==> src/rtl/pipe_ctrl_pkg.sv <==
// -----------------------------------------------------------------------------
// pipe_ctrl_pkg
// Shared definitions for the pipeline hazard/stall controller:
//   - ctrl_state_e : FSM state encoding (RUN / DIV_WAIT / MEM_WAIT)
//   - CNT_W        : width of the divider countdown
//   - STALL_W      : width of the optional stall cycle counter
// -----------------------------------------------------------------------------
package pipe_ctrl_pkg;

    localparam int unsigned CNT_W   = 8;
    localparam int unsigned STALL_W = 32;

    typedef enum logic [1:0] {
        RUN      = 2'd0,
        DIV_WAIT = 2'd1,
        MEM_WAIT = 2'd2
    } ctrl_state_e;

endpackage

==> src/rtl/div_timer.sv <==
// -----------------------------------------------------------------------------
// div_timer
// Countdown that times the multi-cycle divider.
//   clk        : system clock
//   rst_n      : asynchronous active-low reset
//   load       : load DIV_CYCLES into the countdown (also restarts a busy one)
//   clear      : force the countdown to zero (highest priority, no done pulse)
//   run        : allow the countdown to decrement while nonzero
//   busy       : registered, countdown is nonzero
//   done       : registered one-cycle pulse after a decrement reaches zero
//   busy_next  : combinational, countdown will be nonzero after this edge
// DIV_CYCLES must lie in 2..255 so it fits the 8-bit countdown.
// -----------------------------------------------------------------------------
import pipe_ctrl_pkg::*;

module div_timer #(
    parameter int unsigned DIV_CYCLES = 32
) (
    input  logic clk,
    input  logic rst_n,
    input  logic load,
    input  logic clear,
    input  logic run,
    output logic busy,
    output logic done,
    output logic busy_next
);

    localparam logic [CNT_W-1:0] LOAD_VAL = CNT_W'(DIV_CYCLES);
    localparam logic [CNT_W-1:0] ZERO     = {CNT_W{1'b0}};
    localparam logic [CNT_W-1:0] ONE      = {{(CNT_W-1){1'b0}}, 1'b1};

    logic [CNT_W-1:0] cnt_r;
    logic [CNT_W-1:0] cnt_nxt_s;
    logic             done_nxt_s;
    logic             busy_r;
    logic             done_r;

    // Next countdown value: clear beats load beats decrement.
    always_comb begin
        cnt_nxt_s  = cnt_r;
        done_nxt_s = 1'b0;
        if (clear) begin
            cnt_nxt_s = ZERO;
        end else if (load) begin
            cnt_nxt_s = LOAD_VAL;
        end else if (run && (cnt_r != ZERO)) begin
            cnt_nxt_s  = cnt_r - ONE;
            // Only a natural expiry produces done; clear/restart do not.
            done_nxt_s = (cnt_r == ONE);
        end else begin
            cnt_nxt_s = cnt_r;
        end
    end

    assign busy_next = (cnt_nxt_s != ZERO);

    // Countdown, busy and done registers.
    always_ff @(posedge clk or negedge rst_n) begin
        if (!rst_n) begin
            cnt_r  <= ZERO;
            busy_r <= 1'b0;
            done_r <= 1'b0;
        end else begin
            cnt_r  <= cnt_nxt_s;
            busy_r <= busy_next;
            done_r <= done_nxt_s;
        end
    end

    assign busy = busy_r;
    assign done = done_r;

endmodule

==> src/rtl/pipeline_ctrl.sv <==
// -----------------------------------------------------------------------------
// pipeline_ctrl
// Hazard and stall controller for the 5-stage MIPS pipeline. Drives hold and
// flush controls of the PC and the IF/ID, ID/EX, EX/MEM, MEM/WB registers and
// times the multi-cycle divider.
// Ports:
//   clk, rst (async active-low)
//   exc, mem_busy, div_start, hilo_use, load_use, branch_taken : hazard requests
//   hold_pc/ifid/idex/exmem, flush_ifid/idex/exmem/memwb       : same-cycle controls
//   pc_exc        : select exception vector
//   div_busy      : divider countdown nonzero
//   div_done      : one-cycle pulse after countdown expiry
//   state         : FSM state (debug)
//   stall_cnt     : cycles with hold_pc=1 (saturating)
// Optional feature: define PIPE_CTRL_STALL_CNT_EN to build the stall counter;
// otherwise stall_cnt is tied to zero.
// -----------------------------------------------------------------------------
import pipe_ctrl_pkg::*;

module pipeline_ctrl #(
    parameter int unsigned DIV_CYCLES = 32
) (
    input  logic               clk,
    input  logic               rst,
    input  logic               exc,
    input  logic               mem_busy,
    input  logic               div_start,
    input  logic               hilo_use,
    input  logic               load_use,
    input  logic               branch_taken,
    output logic               hold_pc,
    output logic               hold_ifid,
    output logic               hold_idex,
    output logic               hold_exmem,
    output logic               flush_ifid,
    output logic               flush_idex,
    output logic               flush_exmem,
    output logic               flush_memwb,
    output logic               pc_exc,
    output logic               div_busy,
    output logic               div_done,
    output logic [1:0]         state,
    output logic [STALL_W-1:0] stall_cnt
);

    ctrl_state_e state_r;
    logic        load_s;
    logic        busy_next_s;
    logic        run_s;

    // A divide is only accepted when neither an exception nor a memory stall
    // owns the cycle.
    assign load_s = div_start && !exc && !mem_busy;
    // The countdown keeps running in every state, including MEM_WAIT.
    assign run_s  = 1'b1;

    div_timer #(
        .DIV_CYCLES (DIV_CYCLES)
    ) u_div_timer (
        .clk       (clk),
        .rst_n     (rst),
        .load      (load_s),
        .clear     (exc),
        .run       (run_s),
        .busy      (div_busy),
        .done      (div_done),
        .busy_next (busy_next_s)
    );

    // Priority hazard resolution: only the highest active row drives outputs.
    always_comb begin
        hold_pc     = 1'b0;
        hold_ifid   = 1'b0;
        hold_idex   = 1'b0;
        hold_exmem  = 1'b0;
        flush_ifid  = 1'b0;
        flush_idex  = 1'b0;
        flush_exmem = 1'b0;
        flush_memwb = 1'b0;
        pc_exc      = 1'b0;
        if (exc) begin
            flush_ifid  = 1'b1;
            flush_idex  = 1'b1;
            flush_exmem = 1'b1;
            pc_exc      = 1'b1;
        end else if (mem_busy) begin
            hold_pc     = 1'b1;
            hold_ifid   = 1'b1;
            hold_idex   = 1'b1;
            hold_exmem  = 1'b1;
            flush_memwb = 1'b1;
        end else if (div_busy && hilo_use) begin
            hold_pc     = 1'b1;
            hold_ifid   = 1'b1;
            hold_idex   = 1'b1;
            flush_exmem = 1'b1;
        end else if (load_use) begin
            hold_pc     = 1'b1;
            hold_ifid   = 1'b1;
            flush_idex  = 1'b1;
        end else if (branch_taken) begin
            flush_ifid  = 1'b1;
        end else begin
            hold_pc     = 1'b0;
        end
    end

    // Controller FSM; DIV_WAIT tracks whether the countdown stays nonzero.
    always_ff @(posedge clk or negedge rst) begin
        if (!rst) begin
            state_r <= RUN;
        end else if (exc) begin
            state_r <= RUN;
        end else if (mem_busy) begin
            state_r <= MEM_WAIT;
        end else begin
            case (state_r)
                RUN:      state_r <= load_s ? DIV_WAIT : RUN;
                DIV_WAIT: state_r <= busy_next_s ? DIV_WAIT : RUN;
                MEM_WAIT: state_r <= busy_next_s ? DIV_WAIT : RUN;
                default:  state_r <= RUN;
            endcase
        end
    end

    assign state = state_r;

`ifdef PIPE_CTRL_STALL_CNT_EN
    logic [STALL_W-1:0] stall_cnt_r;

    // Saturating count of cycles in which the PC is held.
    always_ff @(posedge clk or negedge rst) begin
        if (!rst) begin
            stall_cnt_r <= {STALL_W{1'b0}};
        end else if (hold_pc && (stall_cnt_r != {STALL_W{1'b1}})) begin
            stall_cnt_r <= stall_cnt_r + {{(STALL_W-1){1'b0}}, 1'b1};
        end else begin
            stall_cnt_r <= stall_cnt_r;
        end
    end

    assign stall_cnt = stall_cnt_r;
`else
    assign stall_cnt = {STALL_W{1'b0}};
`endif

endmodule

==> config.mk <==
export PLATFORM = asap7
export DESIGN_NAME = pipeline_ctrl
export DESIGN_NICKNAME = d
export VERILOG_FILES = /design/src/rtl/pipe_ctrl_pkg.sv /design/src/rtl/div_timer.sv /design/src/rtl/pipeline_ctrl.sv
export SDC_FILE = /design/constraint.sdc
export NUM_CORES = 1
export LEC_CHECK = 0
export BUFFER_PORTS_ARGS = -buffer_cell BUFx2_ASAP7_75t_R
export CAP_MARGIN = 5
export CORE_MARGIN = 1.2
export CORE_UTILIZATION = 50
export CORNER = BC
export CTS_CLUSTER_SIZE = 28
export DETAILED_ROUTE_END_ITERATION = 12
export GPL_TIMING_DRIVEN = 1
export PLACE_DENSITY = 0.83
export SLEW_MARGIN = 30
export SYNTH_ARGS = -nofsm -noshare
export SYNTH_HDL_FRONTEND = slang
export SYNTH_SLANG_ARGS = --single-unit
==> constraint.sdc <==
# times in ps, capacitances in fF
create_clock -name clk -period 280 [get_ports clk]
set_input_delay 56 -clock clk [delete_from_list [all_inputs] [get_ports clk]]
set_output_delay 56 -clock clk [all_outputs]
set_load 1 [all_outputs]
### After elaboration in Yosys (flattened, before gate mapping)

Cells that the tools add are included.

| storage, ports and cells | value |
|---|---|
| output and inout bits | 45 |
| logic and storage cells | 48 |
| register bits after elaboration | 12 |
| input port bits | 8 |

| cells by class | value |
|---|---|
| eq/ne operators | 3 |
| add/sub/neg operators | 1 |
| multiplexer cells | 31 |
| reduce and logical (&&, ||, !) cells | 9 |

Operators by type and width:

| cell | number |
|---|---|
| $mux 1 | 25 |
| $mux 8 | 3 |
| $reduce_bool 8->1 | 2 |
| $eq 8x1->1 const B | 1 |
| $sub 8x1->8 const B | 1 |
| $mux 2 | 2 |
| $logic_and 1x1->1 | 3 |
| $eq 2x1->1 const B | 1 |
| $eq 2x2->1 const B | 1 |
| $logic_not 1->1 | 2 |
| $logic_not 2->1 | 1 |
| $pmux 1 s2 | 1 |
| $reduce_or 2->1 | 1 |

### Longest topological paths before layout

Gate-level depths: netlist (run 1).

| depth | value |
|---|---|
| depth in word-level cells | 10 |
| mapped depth | 6 |
| mapped depth without buffers | 5 |

### Hierarchy

A second synthesis (run 1) with hierarchy kept.

| second synthesis, totals | value |
|---|---|
| cell total of the unflattened synthesis | 120 |
| area, all modules | 13.938 sq um |

By module, submodules not included:

| module | area an instance (sq um) | cells an instance | sequential area each (sq um) | times used |
|---|---|---|---|---|
| div_timer | 8.879 | 62 | 3.791 | 1 |
| pipeline_ctrl | 5.059 | 58 | 0.758 | 1 |

### Worst setup path before layout (run 1)

OpenSTA, ideal clock, no wires.

| path | value |
|---|---|
| path kind | input to register |
| start | input mem_busy |
| end | register state_r[0], in the netlist state[0] |
| setup time | 14.8 ps |
| arrival | 165.0 ps |
| cell stages on the path | 6 |
| buffers on the path | 1 |
| path slack | 100.2 ps |
| required time | 265.2 ps |
| cells stage by stage | BUFx4f -> INVx1 -> AO21x1 -> AO221x2 -> NAND2x1 -> OA211x2 |

| between the ends | value |
|---|---|
| cells in the longest elaborated chain, start to end | 9 |
| elaborated cells between the ends (all ways) | 10 |
| classes of those cells | mux: 7; reduce/logical: 3 |

Ends and longest elaborated chain:

| what | line | RTL |
|---|---|---|
| start: declaration | pipeline_ctrl.sv:26 | `input logic mem_busy,` |
| $logic_not 1->1 | pipeline_ctrl.sv:53 | `assign load_s = div_start && !exc && !mem_busy;` |
| $logic_and 1x1->1 | pipeline_ctrl.sv:53 |  |
| $mux 8 | div_timer.sv:45 | `end else if (load) begin` |
| $mux 8 | div_timer.sv:43 | `if (clear) begin` |
| $reduce_bool 8->1 | div_timer.sv:56 | `assign busy_next = (cnt_nxt_s != ZERO);` |
| $mux 1 | pipeline_ctrl.sv:119, pipeline_ctrl.sv:120 |  |
| $pmux 1 s2 | pipeline_ctrl.sv:117 | `case (state_r)` |
| $mux 2 * | pipeline_ctrl.sv:114 | `end else if (mem_busy) begin` |
| $mux 2 * | pipeline_ctrl.sv:112 | `end else if (exc) begin` |
| end signal: assignment | pipeline_ctrl.sv:118 | `RUN: state_r <= load_s ? DIV_WAIT : RUN;` |
| end signal: assignment | pipeline_ctrl.sv:119 | `DIV_WAIT: state_r <= busy_next_s ? DIV_WAIT : RUN;` |
| end signal: assignment | pipeline_ctrl.sv:120 | `MEM_WAIT: state_r <= busy_next_s ? DIV_WAIT : RUN;` |
| end: declaration | pipeline_ctrl.sv:46 | `ctrl_state_e state_r;` |

Every way passes the cells marked *; elsewhere a longest branch is shown, timed or not.

### Worst setup path after layout (run 1)

| path | value |
|---|---|
| start | register u_div_timer.busy_r, in the netlist u_div_timer.busy |
| end | output flush_ifid |

| between the ends | value |
|---|---|
| cells in the longest elaborated chain, start to end | 4 |

Ends and longest elaborated chain:

| what | line | RTL |
|---|---|---|
| start: declaration | div_timer.sv:36 | `logic busy_r;` |
| start signal: assignment | div_timer.sv:66 | `busy_r <= busy_next;` |
| $logic_and 1x1->1 | pipeline_ctrl.sv:92 | `end else if (div_busy && hilo_use) begin` |
| $mux 1 | pipeline_ctrl.sv:92 |  |
| $mux 1 | pipeline_ctrl.sv:86 | `end else if (mem_busy) begin` |
| $mux 1 | pipeline_ctrl.sv:81 | `if (exc) begin` |
| end: declaration | pipeline_ctrl.sv:35 | `output logic flush_ifid,` |

No other way between the ends.

==> impl_metrics.json, run 1 <==
{
  "hpwl_detailed_um": 212,
  "cp_capture_type": "primary output",
  "synth_common_cells": "35 x BUFx2_ASAP7_75t_R, 12 x DFFASRHQNx1_ASAP7_75t_R, 12 x INVx1_ASAP7_75t_R",
  "cts-htree-levels": 1,
  "worst_r2r_startpoint": "u_div_timer.cnt_r[4]",
  "worst_skew_pair.late_latency_ps": 30,
  "routabilityCongestion": 0.493,
  "run_status": "completed",
  "count_of_clock_tree_sinks": 12,
  "worst_clock_skew_on_the_final_layout_ps": 2.22,
  "worstRegToRegCells": 5,
  "worst_slew_margin_rel": 0.863,
  "synth_area_leaders": "DFFASRHQNx1_ASAP7_75t_R 35%, BUFx2_ASAP7_75t_R 19%, AOI21x1_ASAP7_75t_R 4.4%, AO21x1_ASAP7_75t_R 4.0%, INVx1_ASAP7_75t_R 4.0%",
  "required_ps": 224,
  "fmax_mhz": 4840,
  "drc": 0,
  "area_of_the_core_um2": 24.7,
  "postLayoutCoreUtil": 0.611,
  "internal_reg_to_reg_setup_slack_ps": 99,
  "ctsResizeCount": 0,
  "clock_tree.buffer_depth": 2,
  "reported_max_cap_violation_count": 0,
  "detail_route.iter0.violations": 39,
  "io_pins": 53,
  "tritoncts": "done",
  "syn-cell-area_um2": 13.1,
  "synth-warning-count": 1,
  "postSynth.topFlopCell": "DFFASRHQNx1_ASAP7_75t_R",
  "sequential_element_share_of_the_synthesized_area": 0.347,
  "syn2layout_area_growth_pct": 14.9,
  "maximum_number_of_pins_on_one_net_before_global_route_repair": 13,
  "design.die.area_um2": 56.6,
  "crit_path_start_kind": "register",
  "floorplan.rows": 18,
  "pwr_density_cell_nw_per_um2": 23600,
  "fillers": 141,
  "postSynthRegisterBits": 12,
  "route.detailed.vias_per_inst": 5.19,
  "fin_setup_tns_ps": 0,
  "vdd.ir_drop.worst_v": 0.00747,
  "leakagePower_uw": 0.00617,
  "vias": 914,
  "asyncSetResetFlopFracSynth": 1.00,
  "multi_input_combinational_cell_area_um2": 5.16,
  "layout_min_cycle_time_ps": 207,
  "initial_core_util": 0.531,
  "crit_path_arrival_time_ps": 151,
  "r2r-end": "state[0]",
  "route.detailed.wl_per_inst_um": 1.41,
  "clkTransAtPathRegs_ps": 18,
  "final_layout_size_suffix_gt1_frac": 0.307,
  "clockRootBuffer": "BUFx2_ASAP7_75t_R",
  "final_net_count": 149,
  "ant_nets": 0,
  "cts.hold.buffers_added": 0,
  "grt_setup_unrepaired": "no",
  "io_buffers": 20,
  "avgSynthCellArea_um2": 0.118,
  "post-cts-setup-buffer-count": 0,
  "synth_largest_area_cell": "DFFASRHQNx1_ASAP7_75t_R",
  "gr-total-overflow": 0,
  "timing.final.hold_violations": 0,
  "grt_first_pass_wirelength_um": 387,
  "synthMostInstantiatedCell": "BUFx2_ASAP7_75t_R",
  "chipWidth_um": 7.52,
  "worst-setup-path-type": "reg -> out",
  "drt-pass1-iter-count": 2,
  "min-delay-path-class": "in -> async",
  "diodes": 0,
  "dp_cells": 172,
  "numCtsBuffers": 3,
  "worst-path-max-fanout": 3,
  "postSynthCellCount": 111,
  "slew_viol_final": 0,
  "drt_wl_total_um": 249,
  "setup_viol_count_final": 0,
  "die_height_um": 7.52,
  "synth_top_cell_area_share": 0.347,
  "groute.usage.overall": 0.0530,
  "post_synth_num_cell_types": 27,
  "final_cycle_share": 0.738,
  "first_global_vias": 900,
  "worstMarginPinSlew_ps": 43.9,
  "finish.cell_count_without_fillers": 176,
  "regArea_um2": 4.55
}
## stage by stage
stage	cell area (um2)	setup WS [ps]	hold slack [ps]	power [uW]
after global placement	14.7	89.1	50.2	301
after CTS	15.1	71.5	25.8	357
after global routing	15.1	65.2	25.4	369
after detailed placement	14.7	88.1	51.1	303
final	15.1	73.3	25.3	356
after floorplan	14.9	100	39.1	287
## critical path: stages, from the launching register on
cell and delay [ps]:
DFFASRHQNx1_ASAP7_75t_R 41, INVx1_ASAP7_75t_R 9, AND2x2_ASAP7_75t_R 18, NOR2x1_ASAP7_75t_R 13, AOI21x1_ASAP7_75t_R 16, AOI21x1_ASAP7_75t_R 8
BUFx2_ASAP7_75t_R 15
## kinds of logic after synthesis
kind of cell,Yosys count,synth area share
DFF,12,0.347
buffers and inverters,49,0.253
other,2,0.00667
AOI/OAI and AO/OA,21,0.188
xor gates and xnor gates,1,0.0122
and+or+nand+nor,26,0.194
## cell type report
class / instances / area share
clock buffers: 4 / 0.0261
inverters: 12 / 0.0349
multi-input cells: 48 / 0.343
flip-flops and latches: 12 / 0.302
well taps: 36 / 0.0697
tie cells: 44 / 0.128
repair buffers: 20 / 0.0968
## how the worst max path moves through the flow
stage / start / end / slack [ps] / cells after the start
floorplan: mem_busy / state[0] / 100 / 6
global placement: hilo_use / flush_ifid / 89 / 6
detailed placement: mem_busy / state[0] / 88 / 6
CTS: u_div_timer.busy / flush_ifid / 72 / 6
global route: u_div_timer.busy / flush_ifid / 65 / 6
finish: u_div_timer.busy / flush_ifid / 73 / 6
## state kept, by name, summed over array words and instances, names as in the netlist
name               count
u_div_timer.cnt_r      8
state                  2
u_div_timer.busy       1
u_div_timer.done       1
## power breakdown
group          internal [uW]  leakage (uW)  switching (uW)  total, uW
logic                    101       0.00462            89.2        190
clock network           30.4      0.000283            22.7       53.0
registers               81.5       0.00127            31.5        113
## metal layers
layer / share of wire / routed length [um] / vias up / track usage
M5: 0.096 / 24 / 0 / 0.0250
M2: 0.31 / 77 / 458 / 0.0920
M7: 0 / 0 / - / 0
M1: - / - / 342 / -
M3: 0.47 / 118 / 76 / 0.114
M6: 0 / 0 / 0 / 0
M4: 0.11 / 28 / 38 / 0.0273
## placed cells by master (no fill, tap or decap), drive strengths merged
master and count:
AO221 1, AND2 5, OR3 2, NAND3 1, OA21 4, TIELO 32
AOI221 1, AO21 6, NOR2 6, TIEHI 12, OAI22 1, AND3 2
AO22 1, BUF 24, XNOR2 1, OA211 1, NAND2 2, DFFASRHQN 12
AND4 5, AOI211 1, AND5 1, INV 12, OR2 2, AOI21 5
Power figures use the tool's default switching activity.
==> inputs of run 2 (changes only) <==
CORE_UTILIZATION = 46   (was 50)
PLACE_DENSITY = 0.77   (was 0.83)
clock period = 200 ps   (was 280 ps; I/O delays follow)
==> impl_metrics.json, run 2 (same netlist as run 1, synthesis figures left out) <==
{
  "final_layout_size_suffix_gt1_frac": 0.319,
  "cp_capture_type": "primary output",
  "tritoncts": "done",
  "leakagePower_uw": 0.00633,
  "timing.final.hold_violations": 0,
  "cp_slowest_cell": "DFFASRHQNx1_ASAP7_75t_R",
  "worst_slew_margin_rel": 0.868,
  "groute.usage.overall": 0.0508,
  "fin_setup_tns_ps": 0,
  "die_height_um": 7.74,
  "design.die.area_um2": 59.9,
  "grt_first_pass_wirelength_um": 389,
  "floorplan.rows": 19,
  "drt-pass1-iter-count": 3,
  "max_flop_register": "u_div_timer.cnt_r",
  "commonest_non_fill_non_tap_cell_in_the_layout": "TIELOx1_ASAP7_75t_R",
  "crit_path_max_incr_delay_ps": 40,
  "final_cycle_share": 0.949,
  "layout_common_cells": "32 x TIELOx1_ASAP7_75t_R, 23 x BUFx2_ASAP7_75t_R, 12 x INVx1_ASAP7_75t_R, 12 x DFFASRHQNx1_ASAP7_75t_R, 12 x TIEHIx1_ASAP7_75t_R",
  "worst-setup-path-type": "reg -> out",
  "route.detailed.vias_per_inst": 4.99,
  "chipWidth_um": 7.74,
  "run_status": "completed",
  "crit_path_arrival_time_ps": 150,
  "numCtsBuffers": 3,
  "grt_setup_unrepaired": "no",
  "clock_tree.buffer_depth": 2,
  "routabilityCongestion": 0.467,
  "slew_viol_final": 0,
  "ant_nets": 0,
  "hpwl_detailed_um": 205,
  "final_net_count": 150,
  "drt_wl_total_um": 247,
  "pwr_density_cell_nw_per_um2": 33200,
  "reported_max_cap_violation_count": 0,
  "largest_register_ffs": 8,
  "io_buffers": 20,
  "fmax_mhz": 5270,
  "syn2layout_area_growth_pct": 16.5,
  "worst_skew_pair.late_latency_ps": 30,
  "cts-htree-levels": 1,
  "min-delay-path-class": "in -> async",
  "worst-path-max-fanout": 3,
  "crit_path_start_kind": "register",
  "fin_worst_hold_slack_ps": 9.63,
  "count_of_clock_tree_sinks": 12,
  "clkTransAtPathRegs_ps": 17,
  "initial_core_util": 0.483,
  "maximum_number_of_pins_on_one_net_before_global_route_repair": 13,
  "detail_route.iter0.violations": 18,
  "crit_top_cell": "AOI21x1_ASAP7_75t_R",
  "vias": 894,
  "diodes": 0,
  "layout_min_cycle_time_ps": 190,
  "cp_cell_sequence": "INVx1, AND2x2, NOR2x2, AOI21x1, AOI21x1, BUFx2",
  "route.detailed.wl_per_inst_um": 1.38,
  "first_global_vias": 903,
  "worstMarginPinSlew_ps": 42.2,
  "vdd.ir_drop.worst_v": 0.0112,
  "required_ps": 160,
  "io_pins": 53,
  "worst_clock_skew_on_the_final_layout_ps": 1.76,
  "area_of_the_core_um2": 27.1,
  "setup_viol_count_final": 0,
  "clockRootBuffer": "BUFx2_ASAP7_75t_R",
  "gr-total-overflow": 0,
  "drc": 0
}
## run 2: cell types whose count changed in the layout (fill, tap and decap cells not counted), sizes merged
| cell | before | now |
|---|---|---|
| BUF | 24 | 25 |
## run 2: power by group
part	total, uW	switching, uW	internal [uW]	leakage, uW
sequential	153	39.3	114	0.00127
combinational	280	134	145	0.00478
clock	73.8	31.3	42.5	0.000283
## run 2: worst paths after layout
path | start | endpoint | slack (ps) | cells after the start
min | rst | u_div_timer.done | 10 | 1
min in group clk | mem_busy | state[1] | 33 | 2
max | u_div_timer.busy | flush_ifid | 10 | 6
min reg2reg | u_div_timer.cnt_r[7] | u_div_timer.cnt_r[7] | 50 | 2
max reg2reg | u_div_timer.cnt_r[4] | state[0] | 18 | 5
max in group asynchronous | rst | u_div_timer.cnt_r[7] | 180 | 1
## run 2: area by class of cell
cell class / count / area [um2]
clock buffers: 4 / 0.394
fillers: 141 / 11.9
flip-flops and latches: 12 / 4.55
tie cells: 44 / 1.92
repair buffers: 21 / 1.55
well taps: 38 / 1.11
inverters: 12 / 0.525
multi-input cells: 48 / 5.22
## run 2: worst max-delay path, delay by kind of cell (launching register included)
kind            cells  cell delay, ps
buf+inv             2              25
flops               1              40
compound gates      2              23
simple gates        2              30
## run 2: through the flow
step	setup slack [ps]	utilization	instances	total power [uW]	cell area (um2)
3_3_place_gp	23.0	0.546	175	427	14.8
6_report	10.2	0.562	179	507	15.3
2_1_floorplan	27.9	-	153	402	14.9
3_5_place_dp	21.9	0.546	175	431	14.8
4_1_cts	7.13	0.560	179	506	15.2
5_1_grt	0.448	0.562	179	529	15.3
## run 2: what timing repair did
item                                    CTS  global route
resized for setup                         0             1
setup buffers                             0             0
endpoints found under the setup margin    0             1
hold buffers                              0             0
## run 2: metal layers
metal,vias up,wire length [um],GRT usage
M7,-,0,0
M6,0,0,0
M5,0,22,0.0309
M4,31,28,0.0245
M3,65,115,0.103
M2,454,79,0.0914
M1,344,-,-
